The PDK used here is IHP SG13G2 with a modified .lib file: the timing, capacitance and power values were changed, while the .lef, .gds and wire RC files are unchanged. All results below are for the modified .lib, and differ from what the original PDK gives.

File: src/rtl/arb_pkg.sv
// Shared types and helpers for the round-robin packet arbiter.
// State encoding and index wrap used by rr_packet_arbiter.
package arb_pkg;

  typedef enum logic [1:0] {
    ARB = 2'b00,
    PKT = 2'b01
  } arb_state_e;

  function automatic int rr_next(input int idx, input int n);
    return (idx + 1 >= n) ? 0 : idx + 1;
  endfunction

endpackage

File: src/rtl/skid_buffer.sv
// Two-entry valid/ready skid buffer with fully registered outputs.
// i_ready comes from a flop, so o_ready never reaches upstream combinationally.
module skid_buffer #(
  parameter int WORD_WIDTH = 8
) (
  input  logic                  clk,
  input  logic                  rst,
  input  logic                  i_valid,
  output logic                  i_ready,
  input  logic [WORD_WIDTH-1:0] i_data,
  output logic                  o_valid,
  input  logic                  o_ready,
  output logic [WORD_WIDTH-1:0] o_data
);

  logic                  out_vld_q, out_vld_d;
  logic [WORD_WIDTH-1:0] out_dat_q, out_dat_d;
  logic                  sk_vld_q, sk_vld_d;
  logic [WORD_WIDTH-1:0] sk_dat_q, sk_dat_d;
  logic                  rdy_q;
  logic                  accept;
  logic                  drain;

  // Next-state: refill output from skid first, else from input
  always_comb begin
    accept    = i_valid & rdy_q;
    drain     = ~out_vld_q | o_ready;
    out_vld_d = out_vld_q;
    out_dat_d = out_dat_q;
    sk_vld_d  = sk_vld_q;
    sk_dat_d  = sk_dat_q;
    if (drain) begin
      if (sk_vld_q) begin
        out_vld_d = 1'b1;
        out_dat_d = sk_dat_q;
        sk_vld_d  = 1'b0;
      end else if (accept) begin
        out_vld_d = 1'b1;
        out_dat_d = i_data;
      end else begin
        out_vld_d = 1'b0;
      end
    end else if (accept) begin
      sk_vld_d = 1'b1;
      sk_dat_d = i_data;
    end
  end

  // Registers; ready is held low through reset
  always_ff @(posedge clk) begin
    if (rst) begin
      out_vld_q <= 1'b0;
      out_dat_q <= '0;
      sk_vld_q  <= 1'b0;
      sk_dat_q  <= '0;
      rdy_q     <= 1'b0;
    end else begin
      out_vld_q <= out_vld_d;
      out_dat_q <= out_dat_d;
      sk_vld_q  <= sk_vld_d;
      sk_dat_q  <= sk_dat_d;
      rdy_q     <= ~sk_vld_d;
    end
  end

  assign i_ready = rdy_q;
  assign o_valid = out_vld_q;
  assign o_data  = out_dat_q;

endmodule

File: src/rtl/rr_packet_arbiter.sv
// Round-robin packet arbiter: grant locks to one input until its last beat.
// Arbitrated beats pass through a skid buffer so outputs are registered.
module rr_packet_arbiter #(
  parameter int NUM_INPUTS = 4,
  parameter int WORD_WIDTH = 8
) (
  input  logic                             clk,
  input  logic                             reset_n,
  input  logic [NUM_INPUTS-1:0]            in_valid,
  output logic [NUM_INPUTS-1:0]            in_ready,
  input  logic [NUM_INPUTS*WORD_WIDTH-1:0] in_data,
  input  logic [NUM_INPUTS-1:0]            in_last,
  output logic                             o_valid,
  input  logic                             o_ready,
  output logic [WORD_WIDTH-1:0]            o_data,
  output logic                             o_last,
  output logic [$clog2(NUM_INPUTS)-1:0]    o_src
);

  import arb_pkg::*;

  localparam int SRC_BITS = $clog2(NUM_INPUTS);
  localparam int SB_W     = WORD_WIDTH + 1 + SRC_BITS;

  arb_state_e            state_q;
  logic [SRC_BITS-1:0]   rr_ptr_q;
  logic [SRC_BITS-1:0]   owner_q;
  logic [SRC_BITS-1:0]   cand;
  logic [SRC_BITS-1:0]   pick;
  logic                  pick_vld;
  logic [SRC_BITS-1:0]   gnt_idx;
  logic                  gnt_vld;
  logic [WORD_WIDTH-1:0] beat [NUM_INPUTS];
  logic                  sb_i_valid;
  logic                  sb_i_ready;
  logic [SB_W-1:0]       sb_i_data;
  logic [SB_W-1:0]       sb_o_data;
  logic                  xfer;
  logic                  xfer_last;

  for (genvar k = 0; k < NUM_INPUTS; k++) begin : g_beat
    assign beat[k] = in_data[k*WORD_WIDTH +: WORD_WIDTH];
  end

  // First valid requester scanning upward from rr_ptr with wrap
  always_comb begin
    cand     = rr_ptr_q;
    pick     = rr_ptr_q;
    pick_vld = 1'b0;
    for (int i = 0; i < NUM_INPUTS; i++) begin
      cand = SRC_BITS'((int'(rr_ptr_q) + i) % NUM_INPUTS);
      if (!pick_vld && in_valid[cand]) begin
        pick     = cand;
        pick_vld = 1'b1;
      end
    end
  end

  // Grant steering: owner while locked, round-robin pick otherwise
  always_comb begin
    gnt_idx = pick;
    gnt_vld = pick_vld;
    case (state_q)
      ARB: begin
        gnt_idx = pick;
        gnt_vld = pick_vld;
      end
      PKT: begin
        gnt_idx = owner_q;
        gnt_vld = 1'b1;
      end
      default: gnt_vld = 1'b0;
    endcase
    in_ready = '0;
    if (gnt_vld) in_ready[gnt_idx] = sb_i_ready;
    sb_i_valid = gnt_vld & in_valid[gnt_idx];
    xfer       = sb_i_valid & sb_i_ready;
    xfer_last  = in_last[gnt_idx];
    sb_i_data  = {in_last[gnt_idx], gnt_idx, beat[gnt_idx]};
  end

  // Packet lock FSM and round-robin pointer update
  always_ff @(posedge clk) begin
    if (!reset_n) begin
      state_q  <= ARB;
      rr_ptr_q <= '0;
      owner_q  <= '0;
    end else begin
      case (state_q)
        ARB: begin
          if (xfer) begin
            if (xfer_last) begin
              rr_ptr_q <= SRC_BITS'(rr_next(int'(gnt_idx), NUM_INPUTS));
            end else begin
              owner_q <= gnt_idx;
              state_q <= PKT;
            end
          end
        end
        PKT: begin
          if (xfer && xfer_last) begin
            rr_ptr_q <= SRC_BITS'(rr_next(int'(owner_q), NUM_INPUTS));
            state_q  <= ARB;
          end
        end
        default: state_q <= ARB;
      endcase
    end
  end

  skid_buffer #(
    .WORD_WIDTH(SB_W)
  ) u_skid (
    .clk    (clk),
    .rst    (~reset_n),
    .i_valid(sb_i_valid),
    .i_ready(sb_i_ready),
    .i_data (sb_i_data),
    .o_valid(o_valid),
    .o_ready(o_ready),
    .o_data (sb_o_data)
  );

  assign {o_last, o_src, o_data} = sb_o_data;

endmodule

File: config.mk
export PLATFORM = ihp-sg13g2
export DESIGN_NAME = rr_packet_arbiter
export DESIGN_NICKNAME = d
export VERILOG_FILES = /design/src/rtl/arb_pkg.sv /design/src/rtl/skid_buffer.sv /design/src/rtl/rr_packet_arbiter.sv
export SDC_FILE = /design/constraint.sdc
export NUM_CORES = 1
export LEC_CHECK = 0
export ABC_AREA = 1
export ABC_CLOCK_PERIOD_IN_PS = 950
export BUFFER_PORTS_ARGS = -buffer_cell sg13g2_buf_2
export CORE_ASPECT_RATIO = 1.4
export CORE_MARGIN = 35
export CORE_UTILIZATION = 49
export CTS_CLUSTER_SIZE = 8
export DETAILED_ROUTE_END_ITERATION = 16
export LIB_FILES = /design/modified/sg13g2_stdcell_typ_1p20V_25C.lib
export PLACE_DENSITY = 0.85
export RECOVER_POWER = 25
export SYNTH_ARGS = -nofsm -noshare
export SYNTH_HDL_FRONTEND = slang
export SYNTH_SLANG_ARGS = --single-unit
File: constraint.sdc
create_clock -name clk -period 0.95 [get_ports clk]
set_input_delay 0.0475 -clock clk [delete_from_list [all_inputs] [get_ports clk]]
set_output_delay 0.0475 -clock clk [all_outputs]
set_load 0.01 [all_outputs]
File: ihp-sg13g2_excerpts/config.mk
# Some lines of ihp-sg13g2/config.mk
# A value set with ?= is a default, which the design's own settings replace.
export DONT_USE_CELLS += \
sg13g2_lgcp_1 \
sg13g2_sighold \
sg13g2_slgcp_1 \
sg13g2_dfrbp_2
export CORE_MARGIN ?= 17.5
export PLACE_DENSITY ?= 0.65
export MIN_ROUTING_LAYER    ?= Metal2
export MAX_ROUTING_LAYER    ?= Metal5
File: ihp-sg13g2_excerpts/tech.lef
# Some lines of ihp-sg13g2/lef/sg13g2_tech.lef
LAYER Metal2
  TYPE ROUTING ;
  DIRECTION VERTICAL ;
  PITCH 0.48 ;
  WIDTH 0.20 ;
END Metal2
LAYER Metal3
  TYPE ROUTING ;
  DIRECTION HORIZONTAL ;
  PITCH 0.42 ;
  WIDTH 0.20 ;
END Metal3
LAYER Metal4
  TYPE ROUTING ;
  DIRECTION VERTICAL ;
  PITCH 0.48 ;
  WIDTH 0.20 ;
END Metal4
LAYER Metal5
  TYPE ROUTING ;
  DIRECTION HORIZONTAL ;
  PITCH 0.42 ;
  WIDTH 0.20 ;
END Metal5
# Some lines of ihp-sg13g2/lef/sg13g2_stdcell.lef
SITE CoreSite
  CLASS CORE ;
  SIZE 0.48 BY 3.78 ;
END CoreSite
File: ihp-sg13g2_excerpts/setRC.tcl
# Some lines of ihp-sg13g2/setRC.tcl
# Resistance in kohm and capacitance in pF, per um of wire. Final timing uses extracted values instead.
set_layer_rc -layer Metal2 -resistance 2.53519E-03 -capacitance 1.69121E-04
set_layer_rc -layer Metal3 -resistance 1.54329E-03 -capacitance 1.82832E-04
set_layer_rc -layer Metal4 -resistance 6.31424E-04 -capacitance 1.66454E-04
set_layer_rc -layer Metal5 -resistance 6.84051E-04 -capacitance 8.57431E-05
set_wire_rc -signal -resistance 2.07259E-03 -capacitance 1.73072E-04
set_wire_rc -clock -resistance 2.48603E-03 -capacitance 1.44812E-04
File: ihp-sg13g2_excerpts/modified/cells.lib
/* modified .lib: these are not the original PDK's values */
/* Excerpt of the modified library that the flow read. It holds, for a selection of cell families,
   the type with the most instances after synthesis (run 1). It also covers part of the worst setup
   path after synthesis (run 1). Some of that path's arcs have their delay table, with only the
   index points near the path's slews and loads. Where several tables fit an arc's edges, the
   slowest sets its delay; tables that set no delay on this path are left out. The other tables are
   samples, cut to their first index points. Everything else is left out. */
/* /design/modified/sg13g2_stdcell_typ_1p20V_25C.lib (modified) */
library (sg13g2_stdcell_typ_1p20V_25C) {
  delay_model : table_lookup;
  capacitive_load_unit (1,pf);
  leakage_power_unit : "1pW";
  time_unit : "1ns";
  voltage_unit : "1V";
  nom_voltage : 1.2;
  power_lut_template (POWER_7x7ds1) {
    variable_1 : input_transition_time;
    variable_2 : total_output_net_capacitance;
  }
  lu_table_template (TIMING_DELAY_7x7ds1) {
    variable_1 : input_net_transition;
    variable_2 : total_output_net_capacitance;
  }
  power_lut_template (passive_POWER_7x1ds1) {
    variable_1 : input_transition_time;
  }
  cell (sg13g2_a21oi_1) {
    area : 9.072;
    cell_leakage_power : 164.847;
    pin (Y) {
      direction : "output";
      function : "!((A1*A2)+B1)";
      timing () {
        related_pin : "B1";
        timing_sense : negative_unate;
        timing_type : combinational;
        when : "(A1 * !A2)";
        cell_fall (TIMING_DELAY_7x7ds1) {
          index_1 ("0.0186, 0.0966");
          index_2 ("0.001, 0.0234");
          values ( \
            "0.0111305, 0.0371766", \
            "0.0220242, 0.0602615" \
          );
        }
      }
      internal_power () {
        related_pin : "B1";
        rise_power (POWER_7x7ds1) {
          index_1 ("0.0186, 0.0966, 0.174");
          index_2 ("0.001, 0.0234, 0.039");
          values ( \
            "0.00277802, 0.0033323, 0.00328117", \
            "0.00270439, 0.00302401, 0.00308351", \
            "0.00289515, 0.00292918, 0.00300289" \
          );
        }
      }
    }
    pin (A1) {
      direction : "input";
      capacitance : 0.00334545;
    }
    pin (A2) {
      direction : "input";
      capacitance : 0.00338493;
    }
    pin (B1) {
      direction : "input";
      capacitance : 0.0031949;
    }
  }
  cell (sg13g2_and3_1) {
    area : 12.7008;
    cell_leakage_power : 305.057;
    pin (X) {
      direction : "output";
      function : "(A*B*C)";
      timing () {
        related_pin : "A";
        timing_sense : positive_unate;
        timing_type : combinational;
        cell_rise (TIMING_DELAY_7x7ds1) {
          index_1 ("0.0186, 0.0966");
          index_2 ("0.001, 0.0234, 0.039");
          values ( \
            "0.0647283, 0.119166, 0.150819", \
            "0.087624, 0.142429, 0.17429" \
          );
        }
      }
    }
    pin (A) {
      direction : "input";
      capacitance : 0.00352465;
    }
    pin (B) {
      direction : "input";
      capacitance : 0.00349503;
    }
    pin (C) {
      direction : "input";
      capacitance : 0.00350625;
    }
  }
  cell (sg13g2_buf_1) {
    area : 7.2576;
    cell_leakage_power : 153.341;
    pin (X) {
      direction : "output";
      function : "A";
    }
    pin (A) {
      direction : "input";
      capacitance : 0.00264817;
    }
  }
  cell (sg13g2_buf_2) {
    area : 9.072;
    pin (X) {
      direction : "output";
      function : "A";
      timing () {
        related_pin : "A";
        timing_sense : positive_unate;
        timing_type : combinational;
        cell_rise (TIMING_DELAY_7x7ds1) {
          index_1 ("0.0186, 0.0966");
          index_2 ("0.001, 0.0468, 0.078");
          values ( \
            "0.0313982, 0.0706731, 0.0951815", \
            "0.0523647, 0.0922449, 0.116726" \
          );
        }
      }
    }
    pin (A) {
      direction : "input";
      capacitance : 0.00306453;
    }
  }
  cell (sg13g2_dfrbpq_1) {
    area : 48.9888;
    cell_leakage_power : 801.51;
    pin (Q) {
      direction : "output";
      function : "IQ";
      timing () {
        related_pin : "CLK";
        timing_sense : non_unate;
        timing_type : rising_edge;
        cell_rise (TIMING_DELAY_7x7ds1) {
          index_1 ("0.0186, 0.0966");
          index_2 ("0.001, 0.0234, 0.039");
          values ( \
            "0.101603, 0.144011, 0.172167", \
            "0.126024, 0.168806, 0.197037" \
          );
        }
      }
    }
    pin (CLK) {
      direction : "input";
      capacitance : 0.00288047;
      internal_power () {
        rise_power (passive_POWER_7x1ds1) {
          index_1 ("0.0186, 0.0966");
          values ( \
            "0.0157969, 0.0152445" \
          );
        }
      }
    }
    pin (D) {
      direction : "input";
      capacitance : 0.0014764;
    }
    pin (RESET_B) {
      direction : "input";
      capacitance : 0.00529013;
    }
    ff (IQ,IQN) {
      clear : "RESET_B'";
      clocked_on : "CLK";
      next_state : "D";
    }
  }
  cell (sg13g2_inv_1) {
    area : 5.4432;
    cell_leakage_power : 115.296;
    pin (Y) {
      direction : "output";
      function : "!(A)";
      timing () {
        related_pin : "A";
        timing_sense : negative_unate;
        timing_type : combinational;
        cell_rise (TIMING_DELAY_7x7ds1) {
          index_1 ("0.0186, 0.0966");
          index_2 ("0.001, 0.0234, 0.039");
          values ( \
            "0.0143953, 0.0594278, 0.0896959", \
            "0.0278834, 0.0891653, 0.120639" \
          );
        }
      }
    }
    pin (A) {
      direction : "input";
      capacitance : 0.00392841;
    }
  }
  cell (sg13g2_nand2_1) {
    area : 7.2576;
    cell_leakage_power : 134.055;
    pin (Y) {
      direction : "output";
      function : "!(A*B)";
      timing () {
        related_pin : "A";
        timing_sense : negative_unate;
        timing_type : combinational;
        cell_fall (TIMING_DELAY_7x7ds1) {
          index_1 ("0.0186, 0.0966");
          index_2 ("0.001, 0.0234");
          values ( \
            "0.0171851, 0.0707609", \
            "0.0301708, 0.0943914" \
          );
        }
      }
      internal_power () {
        related_pin : "B";
        rise_power (POWER_7x7ds1) {
          index_1 ("0.0186, 0.0966, 0.174");
          index_2 ("0.001, 0.0234");
          values ( \
            "0.00216751, 0.00233145", \
            "0.001998, 0.00218019", \
            "0.00212727, 0.00211166" \
          );
        }
      }
    }
    pin (A) {
      direction : "input";
      capacitance : 0.0040403;
    }
    pin (B) {
      direction : "input";
      capacitance : 0.00416937;
    }
  }
  cell (sg13g2_nor2_2) {
    area : 10.8864;
    pin (Y) {
      direction : "output";
      function : "!(A+B)";
      timing () {
        related_pin : "B";
        timing_sense : negative_unate;
        timing_type : combinational;
        cell_rise (TIMING_DELAY_7x7ds1) {
          index_1 ("0.0186, 0.0966");
          index_2 ("0.001, 0.0234");
          values ( \
            "0.0205002, 0.0655494", \
            "0.034046, 0.0879397" \
          );
        }
      }
    }
    pin (A) {
      direction : "input";
      capacitance : 0.00632562;
    }
    pin (B) {
      direction : "input";
      capacitance : 0.00610871;
    }
  }
  cell (sg13g2_nor2b_1) {
    area : 9.072;
    cell_leakage_power : 339.973;
    pin (Y) {
      direction : "output";
      function : "!(A+!B_N)";
    }
    pin (A) {
      direction : "input";
      capacitance : 0.00318659;
    }
    pin (B_N) {
      direction : "input";
      capacitance : 0.00246986;
    }
  }
  cell (sg13g2_o21ai_1) {
    area : 9.072;
    cell_leakage_power : 235.55;
    pin (Y) {
      direction : "output";
      function : "!((A1+A2)*B1)";
      timing () {
        related_pin : "A1";
        timing_sense : negative_unate;
        timing_type : combinational;
        cell_rise (TIMING_DELAY_7x7ds1) {
          index_1 ("0.0186, 0.0966");
          index_2 ("0.001, 0.0234");
          values ( \
            "0.0581521, 0.194555", \
            "0.082953, 0.222748" \
          );
        }
      }
    }
    pin (A1) {
      direction : "input";
      capacitance : 0.00465274;
    }
    pin (A2) {
      direction : "input";
      capacitance : 0.00461003;
    }
    pin (B1) {
      direction : "input";
      capacitance : 0.00442929;
    }
  }
  cell (sg13g2_tiehi) {
    area : 7.2576;
    cell_leakage_power : 97.551;
    pin (L_HI) {
      direction : "output";
      function : "1";
    }
  }
  cell (sg13g2_xnor2_1) {
    area : 14.5152;
    cell_leakage_power : 459.65;
    pin (Y) {
      direction : "output";
      function : "!(A^B)";
      timing () {
        related_pin : "B";
        timing_sense : positive_unate;
        timing_type : combinational;
        when : "A";
        cell_fall (TIMING_DELAY_7x7ds1) {
          index_1 ("0.0186, 0.0966, 0.174");
          index_2 ("0.001, 0.0234");
          values ( \
            "0.0374087, 0.0848588", \
            "0.0540582, 0.102763", \
            "0.064869, 0.114175" \
          );
        }
      }
    }
    pin (A) {
      direction : "input";
      capacitance : 0.00562179;
    }
    pin (B) {
      direction : "input";
      capacitance : 0.00508831;
    }
  }
}
# results with the modified .lib
* Use of the excerpt's cells after synthesis (run 1) *
cells by type
  cell type                      count  area (sq um)
  nand2_1                        110    798.3
  a21oi_1                        47     426.4
  dfrbpq_1                       30     1469.7
  nor2b_1                        12     108.9
  inv_1                          12     65.3
  nor2_2                         5      54.4
  buf_1                          5      36.3
  xnor2_1                        4      58.1
  buf_2                          2      18.1
  and3_1                         1      12.7
  o21ai_1                        1      9.1
  tiehi                          1      7.3
  types not in the excerpt (15)  48     522.2
  all cells                      278    3586.7

* Slew, load and delay along the worst setup path after synthesis (run 1) *
OpenSTA, ideal clock, no wires.

start of the path
  path type = register to register
  clock arrival at the launching flip-flop = 0.0000 ns

arc by arc
  cell type  pins      edges         input slew (ns)  load capacitance (pF)  arc delay (ns)
  dfrbpq_1   CLK to Q  rise to rise  0.0000           0.0102                 0.1131
  buf_8      A to X    rise to rise  0.0341           0.0578                 0.0480
  xor2_1     A to X    rise to rise  0.0238           0.0139                 0.0786
  a21oi_1    B1 to Y   rise to fall  0.0737           0.0060                 0.0265
  nor2_2     B to Y    fall to rise  0.0276           0.0117                 0.0441
  nand2_1    A to Y    rise to fall  0.0443           0.0060                 0.0341
  nor2_2     B to Y    fall to rise  0.0286           0.0168                 0.0548
  a21oi_2    A1 to Y   rise to fall  0.0578           0.0101                 0.0354
  xnor2_1    B to Y    fall to fall  0.0275           0.0065                 0.0510
  a21oi_2    A1 to Y   fall to rise  0.0308           0.0266                 0.0616
  nand2_2    B to Y    rise to fall  0.0680           0.0088                 0.0382
  nor2b_1    A to Y    fall to rise  0.0294           0.0064                 0.0469
  a21oi_2    B1 to Y   rise to fall  0.0482           0.0074                 0.0181
  nand2_1    A to Y    fall to rise  0.0234           0.0080                 0.0253
  nand2_2    A to Y    rise to fall  0.0260           0.0166                 0.0369
  a21oi_1    A1 to Y   fall to rise  0.0353           0.0075                 0.0456
  buf_2      A to X    rise to rise  0.0461           0.0410                 0.0733
  nand2_1    A to Y    rise to fall  0.0521           0.0033                 0.0288
  a21oi_1    A2 to Y   fall to rise  0.0215           0.0015                 0.0294

at the end point
  arrival = 0.8898 ns
  data required time = 0.8739 ns
  setup slack = -0.0159 ns

# results with the modified .lib
==> flow_summary.ini, run 1 <==
[die]
pin_count = 59
core-area_um2 = 7080
die_w_um = 142
rows = 26
die_h_um = 171
num_tap_cells = 0
initial_utilization_pct = 50.7
dieArea_um2 = 24400

[clock_tree]
root_buffer = buf_4
clock-sinks = 30
hold_buffers = 0
path_clk_slew_ns = 0.02
cts_tree = done
clk_path_buf_depth = 2
clock_latency_ns = 0.12
cts_buffers = 9
h-tree-depth = 3

[placement]
gp_congestion = 0.524
dp_hpwl_mm = 7.88
io_buffers = 58
dpl_cell_area_um2 = 4700
place_inst = 410

[logic_synthesis]
synthCells = 278
yosysTopAreaCellShare_pct = 41.0
yosysWarnings = 1
synthTopCellsByArea = dfrbpq_1 41%, nand2_1 22%, a21oi_1 12%
ys_seq_elements = 30
ys_types = 27
synth_seq_area_share_pct = 41.0
avgSynthCellArea_um2 = 12.9
netlist_area_um2 = 3590
yosys.area.top_type = dfrbpq_1

[global_routing]
grt_pass1_vias = 2242
grtUsageTotal_pct = 6.24
grt_pass1_wl_mm = 16.3
antenna_found_initial = 0
grt_max_degree = 9
gr-total-overflow = 0

[worst_setup_path]
regToRegStartpoint = rr_ptr_q[0]
worst_setup_path_end_kind = flip-flop
cp_top_family = simple AND/OR/NAND/NOR gates
worst_setup_path_startpoint = rr_ptr_q[0]
start_kind = flip-flop
crit_type = reg2reg
crit_fanout = 8
slowest_delay_ns = 0.12
required_ns = 0.99
slowest_stage = dfrbpq_2
crit_chain = buf_8, nand2_1, nand3_1, nand2_2, nand2_2, nor2_2, a21oi_2, xnor2_1, a21oi_2, nand2_2, nor2b_2, a21oi_2, nand2_2, nand2_2, buf_1, buf_1, buf_1, buf_1, buf_1, a21oi_1
worstPathArrival_ns = 1.15
path_buf_inv = 6

[finish]
area_growth_pct = 51.9
multi_input_area_um2 = 2150
drive_above_1_share_pct = 39.7
stdcell_area_um2 = 5450
fin_nets = 494
antenna_cells = 0
seq_area_um2 = 1470
utilization_pct = 77.0
finalNonFillerCells = 451
nFillCells = 311

[drt]
drc = 0
drt.antenna.violating_nets = 0
first_pass_iters = 5
wirelength_mm = 11.7
via_per_inst = 5.61
wl_per_cell_um = 25.8
vias = 2530
drtIter0Drc = 238

[sta]
finClkSkew_ns = 0.00569
period_minus_slack_ns = 1.12
drv_fanout = 0
finalCritPeriodShare_pct = 117
setup_viol = 33
relSlewSlack_pct = 93.3
worst_pin_slew_ns = 0.167
setup_ws_ns = -0.165
fin_setup_tns_ns = -4.22
max_freq_mhz = 897
hold_viol_final = 0
slew_viol_final = 0
rsz0062_at_grt = yes

[min_path]
hp-class = in2reg
hp-start = reset_n

[run_status]
status = complete, but fails checks
violations = negative setup slack

[flow_run]
drv_cap = 0
## sequential cells by signal, indices dropped and copies added (netlist names)
name / count
owner_q: 2
rr_ptr_q: 2
state_q: 1
u_skid.i_ready: 1
u_skid.o_data: 11
u_skid.o_valid: 1
u_skid.sk_dat_q: 11
u_skid.sk_vld_q: 1
## per-stage QoR
| stage | worst slack [ns] | hold WS, ns |
|---|---|---|
| after floorplan | -0.0108 | 0.0954 |
| after global placement | -0.0765 | 0.144 |
| after detailed placement | -0.110 | 0.150 |
| after CTS | -0.0831 | 0.0260 |
| after global routing | -0.211 | 0.0383 |
| final | -0.165 | 0.0408 |
## layout by cell type (no fill, tap or decap)
cell      netlist  routed
nand3_1         6       6
inv_4           1       3
inv_8           0       1
nand2_2         4      39
o21ai_1         1       1
buf_8           1      10
nor2_1         10       4
and3_1          1       1
nand2b_1        2       2
nand2_1       110      75
inv_2           1       3
dfrbpq_2        0       2
dfrbpq_1       30      28
xnor2_1         4       4
tiehi           1      30
inv_1          12       7
nor2_2          5      11
a21o_1          2       2
buf_2           2      74
a21oi_1        47      34
buf_1           5      60
buf_4           3      11
nor2b_1        12       8
xor2_1          1       1
a21oi_2         5      18
a22oi_1         9       9
nor2b_2         1       5
nor3_2          1       2
## tightest hold or removal path, delay by kind of cell
kind / cells / cell delay (ns)
AND/OR/NAND/NOR: 1 / 0.03
buffers and inverters: 1 / 0.04
AO/OA/AOI/OAI: 1 / 0.02
## kinds of logic after synthesis
family	count (synthesis)	synth area share, %
buf+inv	25	5.72
xor+xnor	5	2.02
compound gates	64	17.6
simple gates	153	33.5
other cells	1	0.202
flops	30	41.0
## worst paths after layout
check | endpoint | slack, ns | cells after the start
worst max-delay path | state_q[0] | -0.17 | 20
worst min-delay path | state_q[0] | 0.04 | 3
worst max register to register | state_q[0] | -0.17 | 20
worst min register to register | u_skid.o_data[0] | 0.18 | 2
## synth_stat cells (all sizes together)
| cell | n |
|---|---|
| a21o | 2 |
| xor2 | 1 |
| nor2b | 13 |
| nor2 | 15 |
| nand2b | 2 |
| nand2 | 114 |
| nand3 | 6 |
| a21oi | 52 |
| a22oi | 9 |
| buf | 11 |
| dfrbpq | 30 |
| nor3 | 2 |
| and3 | 1 |
| xnor2 | 4 |
| inv | 14 |
| o21ai | 1 |
| tiehi | 1 |
## repair_timing
item	4_1_cts	5_1_grt
pin swaps	19	10
setup buffers	25	6
resized for setup	66	23
endpoints found under the hold margin	0	0
endpoints found under the setup margin	33	34
## cell type report
type | count | share of cell area (%)
Clock buffer | 11 | 2.73
Timing Repair Buffer | 144 | 24.8
Sequential cell | 30 | 27.0
Inverter | 14 | 2.03
Multi-Input combinational cell | 222 | 39.4
Tie cell | 30 | 3.99
## metal layers
layer | wire length [um] | track usage [%] | up-vias
Metal1 | - | - | 1248
Metal2 | 7110 | 19.5 | 1103
Metal3 | 3460 | 6.71 | 177
Metal4 | 1070 | 0.261 | 2
Metal5 | 4 | 0 | -
Power of run 1 is not shown: default switching activity piles up to over one toggle a cycle in this logic, so the estimate is an artifact.
==> run 2, diff against run 1 <==
--- a/config.mk
+++ b/config.mk
@@ -9,7 +9,7 @@
 export ABC_CLOCK_PERIOD_IN_PS = 950
 export BUFFER_PORTS_ARGS = -buffer_cell sg13g2_buf_2
 export CORE_ASPECT_RATIO = 1.4
-export CORE_MARGIN = 35
+export CORE_MARGIN = 17
 export CORE_UTILIZATION = 49
 export CTS_CLUSTER_SIZE = 8
 export DETAILED_ROUTE_END_ITERATION = 16
# results with the modified .lib
==> run 2 against run 1 <==
Against the previous run:
- the flow still finishes with violations (negative setup slack)
- first-iteration DRC count rose by 6.3%
- clock skew is 0.0017 ns lower
- non-clock buffer count fell by 13
- via count is 2.7% lower
- die area is 41% lower
- hold slack lost 0.010 ns
- global-route usage rose by 2.9 points
- critical endpoint is now u_skid.o_data[5]
==> flow_summary.ini, run 2 (synthesis gave the netlist of run 1 again) <==
[run_status]
status = complete, but fails checks
violations = negative setup slack

[clock_tree]
h-tree-depth = 3
clk_path_buf_depth = 2
clock-sinks = 30
cts_buffers = 9
clock_latency_ns = 0.12
cts_tree = done
path_clk_slew_ns = 0.02
root_buffer = buf_4

[finish]
antenna_cells = 0
utilization_pct = 76.7
fin_nets = 481
mostFrequentLayoutCell = nand2_1
finalNonFillerCells = 438
drive_above_1_share_pct = 39.5
mostFrequentLayoutCells = 73 x nand2_1, 68 x buf_2, 52 x buf_1
nFillCells = 314
area_growth_pct = 51.4

[worst_setup_path]
start_kind = flip-flop
crit_fanout = 8
worst_setup_path_end_kind = flip-flop
crit_type = reg2reg
worstPathArrival_ns = 1.14
required_ns = 0.99

[die]
pin_count = 59
core-area_um2 = 7080
dieArea_um2 = 14400
rows = 26
num_tap_cells = 0
initial_utilization_pct = 50.7
die_h_um = 135
die_w_um = 106

[placement]
gp_congestion = 0.535
io_buffers = 58
place_inst = 413
pre_cts_ws_ns = -0.121
dp_hpwl_mm = 6.92

[sta]
worst_pin_slew_ns = 0.172
drv_fanout = 0
max_freq_mhz = 908
slew_viol_final = 0
rsz0062_at_grt = yes
relSlewSlack_pct = 93.1
finClkSkew_ns = 0.00399
hold_viol_final = 0
fin_setup_tns_ns = -3.27
finalCritPeriodShare_pct = 116
period_minus_slack_ns = 1.10
setup_ws_ns = -0.152
setup_viol = 34

[drt]
first_pass_iters = 4
via_per_inst = 5.62
wl_per_cell_um = 23.3
dr.max_layer_used = Metal5
wl_metal4_mm = 1.00
wl_metal3_mm = 2.96
vias = 2462
drtIter0Drc = 253
wl_metal2_mm = 6.22
wirelength_mm = 10.2
drc = 0
drt.antenna.violating_nets = 0

[global_routing]
grt_pass1_vias = 2130
grt_pass1_wl_mm = 14.2
grtUsageTotal_pct = 9.19
grt_max_degree = 9
antenna_found_initial = 0
gr-total-overflow = 0

[flow_run]
drv_cap = 0

[min_path]
hp-class = in2reg
## run 2: area by class of cell
| type | instances | area [um2] | area share, % |
|---|---|---|---|
| Clock buffer | 11 | 149 | 2.74 |
| Timing Repair Buffer | 131 | 1320 | 24.3 |
| Inverter | 14 | 105 | 1.94 |
| Multi-Input combinational cell | 222 | 2160 | 39.9 |
| Sequential cell | 30 | 1470 | 27.1 |
| Tie cell | 30 | 218 | 4.01 |
## run 2: path summary, 6_finish.rpt
check	startpoint	end	slack, ns	cells past startpoint
max	rr_ptr_q[0]	u_skid.o_data[5]	-0.15	20
min reg2reg	u_skid.o_data[6]	u_skid.o_data[6]	0.18	2
max reg2reg	rr_ptr_q[0]	u_skid.o_data[5]	-0.15	20
min	reset_n	state_q[0]	0.03	3
## run 2: worst max-delay path, cell delays in order, from the launching register on
cell and delay (ns):
dfrbpq_2 0.13, buf_8 0.05, xnor2_1 0.06, a21oi_2 0.02, nor2_2 0.06, nand3_1 0.06
nand2_1 0.03, xnor2_1 0.04, nand2_1 0.04, a21oi_2 0.09, nand2_2 0.05, buf_1 0.05
buf_8 0.04, inv_2 0.03, buf_8 0.05, a21oi_1 0.03, nand2_1 0.04, nand2_1 0.04
nand2_2 0.03, nand2_1 0.04, a21oi_1 0.05
## run 2: routing by layer
metal / up-vias / global-route usage (%)
Metal3: 156 / 9.71
Metal2: 1084 / 29.2
Metal5: - / 0
Metal4: 2 / 0.200
Metal1: 1220 / -
## run 2: through the flow
stage	hold slack, ns	cell area [um2]
after floorplan	0.0954	3820
after global placement	0.145	4740
after detailed placement	0.145	4740
after CTS	0.0223	5250
after global routing	0.0222	5430
final	0.0305	5430
## run 2: repair_timing
item / 4_1_cts / 5_1_grt
hold buffers: 0 / 0
pin swaps: 16 / 16
endpoints found under the setup margin: 33 / 34
setup buffers: 12 / 2
endpoints found under the hold margin: 0 / 0
gates resized for setup: 50 / 33
gates cloned: 0 / 0
Power of run 2 is left out for the same reason.
==> run 3, diff against run 2 <==
--- a/config.mk
+++ b/config.mk
@@ -8,14 +8,18 @@
 export ABC_AREA = 1
 export ABC_CLOCK_PERIOD_IN_PS = 950
 export BUFFER_PORTS_ARGS = -buffer_cell sg13g2_buf_2
+export CELL_PAD_IN_SITES_DETAIL_PLACEMENT = 1
+export CELL_PAD_IN_SITES_GLOBAL_PLACEMENT = 1
 export CORE_ASPECT_RATIO = 1.4
 export CORE_MARGIN = 17
-export CORE_UTILIZATION = 49
+export CORE_UTILIZATION = 37
 export CTS_CLUSTER_SIZE = 8
 export DETAILED_ROUTE_END_ITERATION = 16
+export GPL_ROUTABILITY_DRIVEN = 0
 export LIB_FILES = /design/modified/sg13g2_stdcell_typ_1p20V_25C.lib
 export PLACE_DENSITY = 0.85
 export RECOVER_POWER = 25
 export SYNTH_ARGS = -nofsm -noshare
 export SYNTH_HDL_FRONTEND = slang
+export SYNTH_HIERARCHICAL = 1
 export SYNTH_SLANG_ARGS = --single-unit
# results with the modified .lib
==> run 3 against run 2 <==
Against the previous run:
- the run still ends with negative setup slack unresolved
- count of clock-buffer cells in the layout rose by 5
- hold slack lost 0.0079 ns
- sequential share of layout area shrank 1.1 points
- critical endpoint is now u_skid/sk_dat_q[3]
- highest routed layer is now Metal4
==> flow_summary.ini, run 3 <==
[worst_setup_path]
start_kind = flip-flop
regToRegStartpoint = rr_ptr_q[0]
slowest_stage = dfrbpq_2
reg2reg_to = u_skid/sk_dat_q[3]
worstPathArrival_ns = 1.23
r2r_setup_slack_ns = -0.24
worst_setup_path_end_kind = flip-flop
crit_type = reg2reg
crit_fanout = 8
crit_top_cell = nand2_2
worst_setup_path_startpoint = rr_ptr_q[0]
required_ns = 0.99
reg2reg_depth = 20
slowest_delay_ns = 0.16
crit_chain = inv_4, nand2_1, nand3_1, nand2_2, buf_2, nand3_1, nand2_1, xnor2_1, nand2_1, a21oi_2, buf_8, nand2_2, nor2b_2, a21oi_2, nand2_2, nand2_2, nor2_2, buf_8, nand2_2, a21oi_2
crit_path_end = u_skid/sk_dat_q[3]

[die]
core-area_um2 = 9960
die_w_um = 120
pin_count = 59
die_h_um = 154
dieArea_um2 = 18400
initial_utilization_pct = 38.2
num_tap_cells = 0
rows = 31

[global_routing]
grt_pass1_wl_mm = 18.5
grt_pass1_vias = 2582
gr-total-overflow = 0
grtUsageTotal_pct = 9.14
antenna_found_initial = 0
grt_max_degree = 9

[drt]
drc = 0
drtIter0Drc = 163
vias = 2593
first_pass_iters = 4
wl_per_cell_um = 25.2
via_per_inst = 5.42
wirelength_mm = 12.0
drt.antenna.violating_nets = 0

[min_path]
hp-class = in2reg

[clock_tree]
cts_tree = done
clk_path_buf_depth = 2
h-tree-depth = 3
clock_latency_ns = 0.12
hold_buffers = 0
clock-sinks = 30
root_buffer = buf_4
path_clk_slew_ns = 0.02
cts_buffers = 9

[sta]
worst_pin_slew_ns = 0.142
relSlewSlack_pct = 94.3
setup_ws_ns = -0.236
period_minus_slack_ns = 1.19
slew_viol_final = 0
drv_fanout = 0
hold_viol_final = 0
finClkSkew_ns = 0.00448
rsz0062_at_grt = yes
setup_viol = 34
max_freq_mhz = 843
finalCritPeriodShare_pct = 125

[logic_synthesis]
synth_seq_area_share_pct = 38.6
synthFlopType = dfrbpq_1
netlist_top_cells_count = 123 x nand2_1, 30 x dfrbpq_1, 26 x a21oi_1
synthCells = 293
yosysTopAreaCellShare_pct = 38.6
netlist_area_um2 = 3800
yosysWarnings = 4
synthTopCellsByArea = dfrbpq_1 39%, nand2_1 23%, a21oi_1 6.2%
ys_types = 26
synth_most_common_cell = nand2_1
avgSynthCellArea_um2 = 13.0
ys_seq_elements = 30
yosys.area.top_type = dfrbpq_1

[run_status]
violations = negative setup slack
status = complete, but fails checks

[finish]
mostFrequentLayoutCell = nand2_1
fin_nets = 516
stdcell_area_um2 = 5650
area_growth_pct = 48.6
antenna_cells = 0
mostFrequentLayoutCells = 95 x nand2_1, 77 x buf_2, 69 x buf_1
drive_above_1_share_pct = 39.1

[placement]
dpl_cell_area_um2 = 5070
pre_cts_ws_ns = -0.202
io_buffers = 58
dp_hpwl_mm = 9.01

[flow_run]
drv_cap = 0
run 3: worst min-delay path by stage:
stage,slack [ns],depth (start not counted),startpoint,endpoint
detailed placement,0.15,3,reset_n,state_q[0]
global route,0.009,3,reset_n,state_q[0]
global placement,0.14,3,reset_n,state_q[0]
finish,0.02,3,reset_n,state_q[0]
floorplan,0.10,2,reset_n,state_q[0]
CTS,0.01,3,reset_n,state_q[0]
run 3: worst max-delay path, delay by kind of cell, from the launching register on:
family | cells | cell delay (ns)
AND/OR/NAND/NOR | 12 | 0.58
buffers and inverters | 4 | 0.19
flip-flops | 1 | 0.16
AO/OA/AOI/OAI | 3 | 0.11
XOR/XNOR | 1 | 0.06
run 3: area by class of cell:
cell class              instances  area [um2]
clock buffers                  16         185
fillers                       775        4300
inverters                      13        79.8
multi-input cells             236        2250
flip-flops and latches         30        1470
tie cells                      30         218
repair buffers                153        1450
run 3: timing repair:
item,CTS,global route
setup buffers,21,9
cloned,0,0
endpoints found under the setup margin,34,34
pin swaps,18,15
resized for setup,25,14
run 3: per-stage QoR:
step	cells	hold slack, ns	TNS [ns]	utilization (%)
2_1_floorplan	321	0.103	-1.90	-
3_3_place_gp	435	0.143	-2.92	51.0
3_5_place_dp	435	0.146	-5.12	51.0
4_1_cts	471	0.0108	-3.42	55.7
5_1_grt	478	0.00893	-8.27	56.8
6_report	478	0.0227	-6.74	56.8
run 3: kinds of logic after synthesis:
group           after synthesis  synth area share (%)
simple gates                183                  39.0
compound gates               49                  14.3
flops                        30                  38.6
buf+inv                      25                  6.15
xor+xnor                      4                  1.53
other cells                   2                 0.382
run 3: per-layer routing:
metal	wire length, um	track usage (%)	up-vias	share of wire, %
Metal1	-	-	1308	-
Metal2	7510	27.8	1202	62
Metal3	3910	10.4	83	32
Metal4	618	0.377	0	5.1
Metal5	0	0	-	0
Power of run 3 is left out for the same reason.
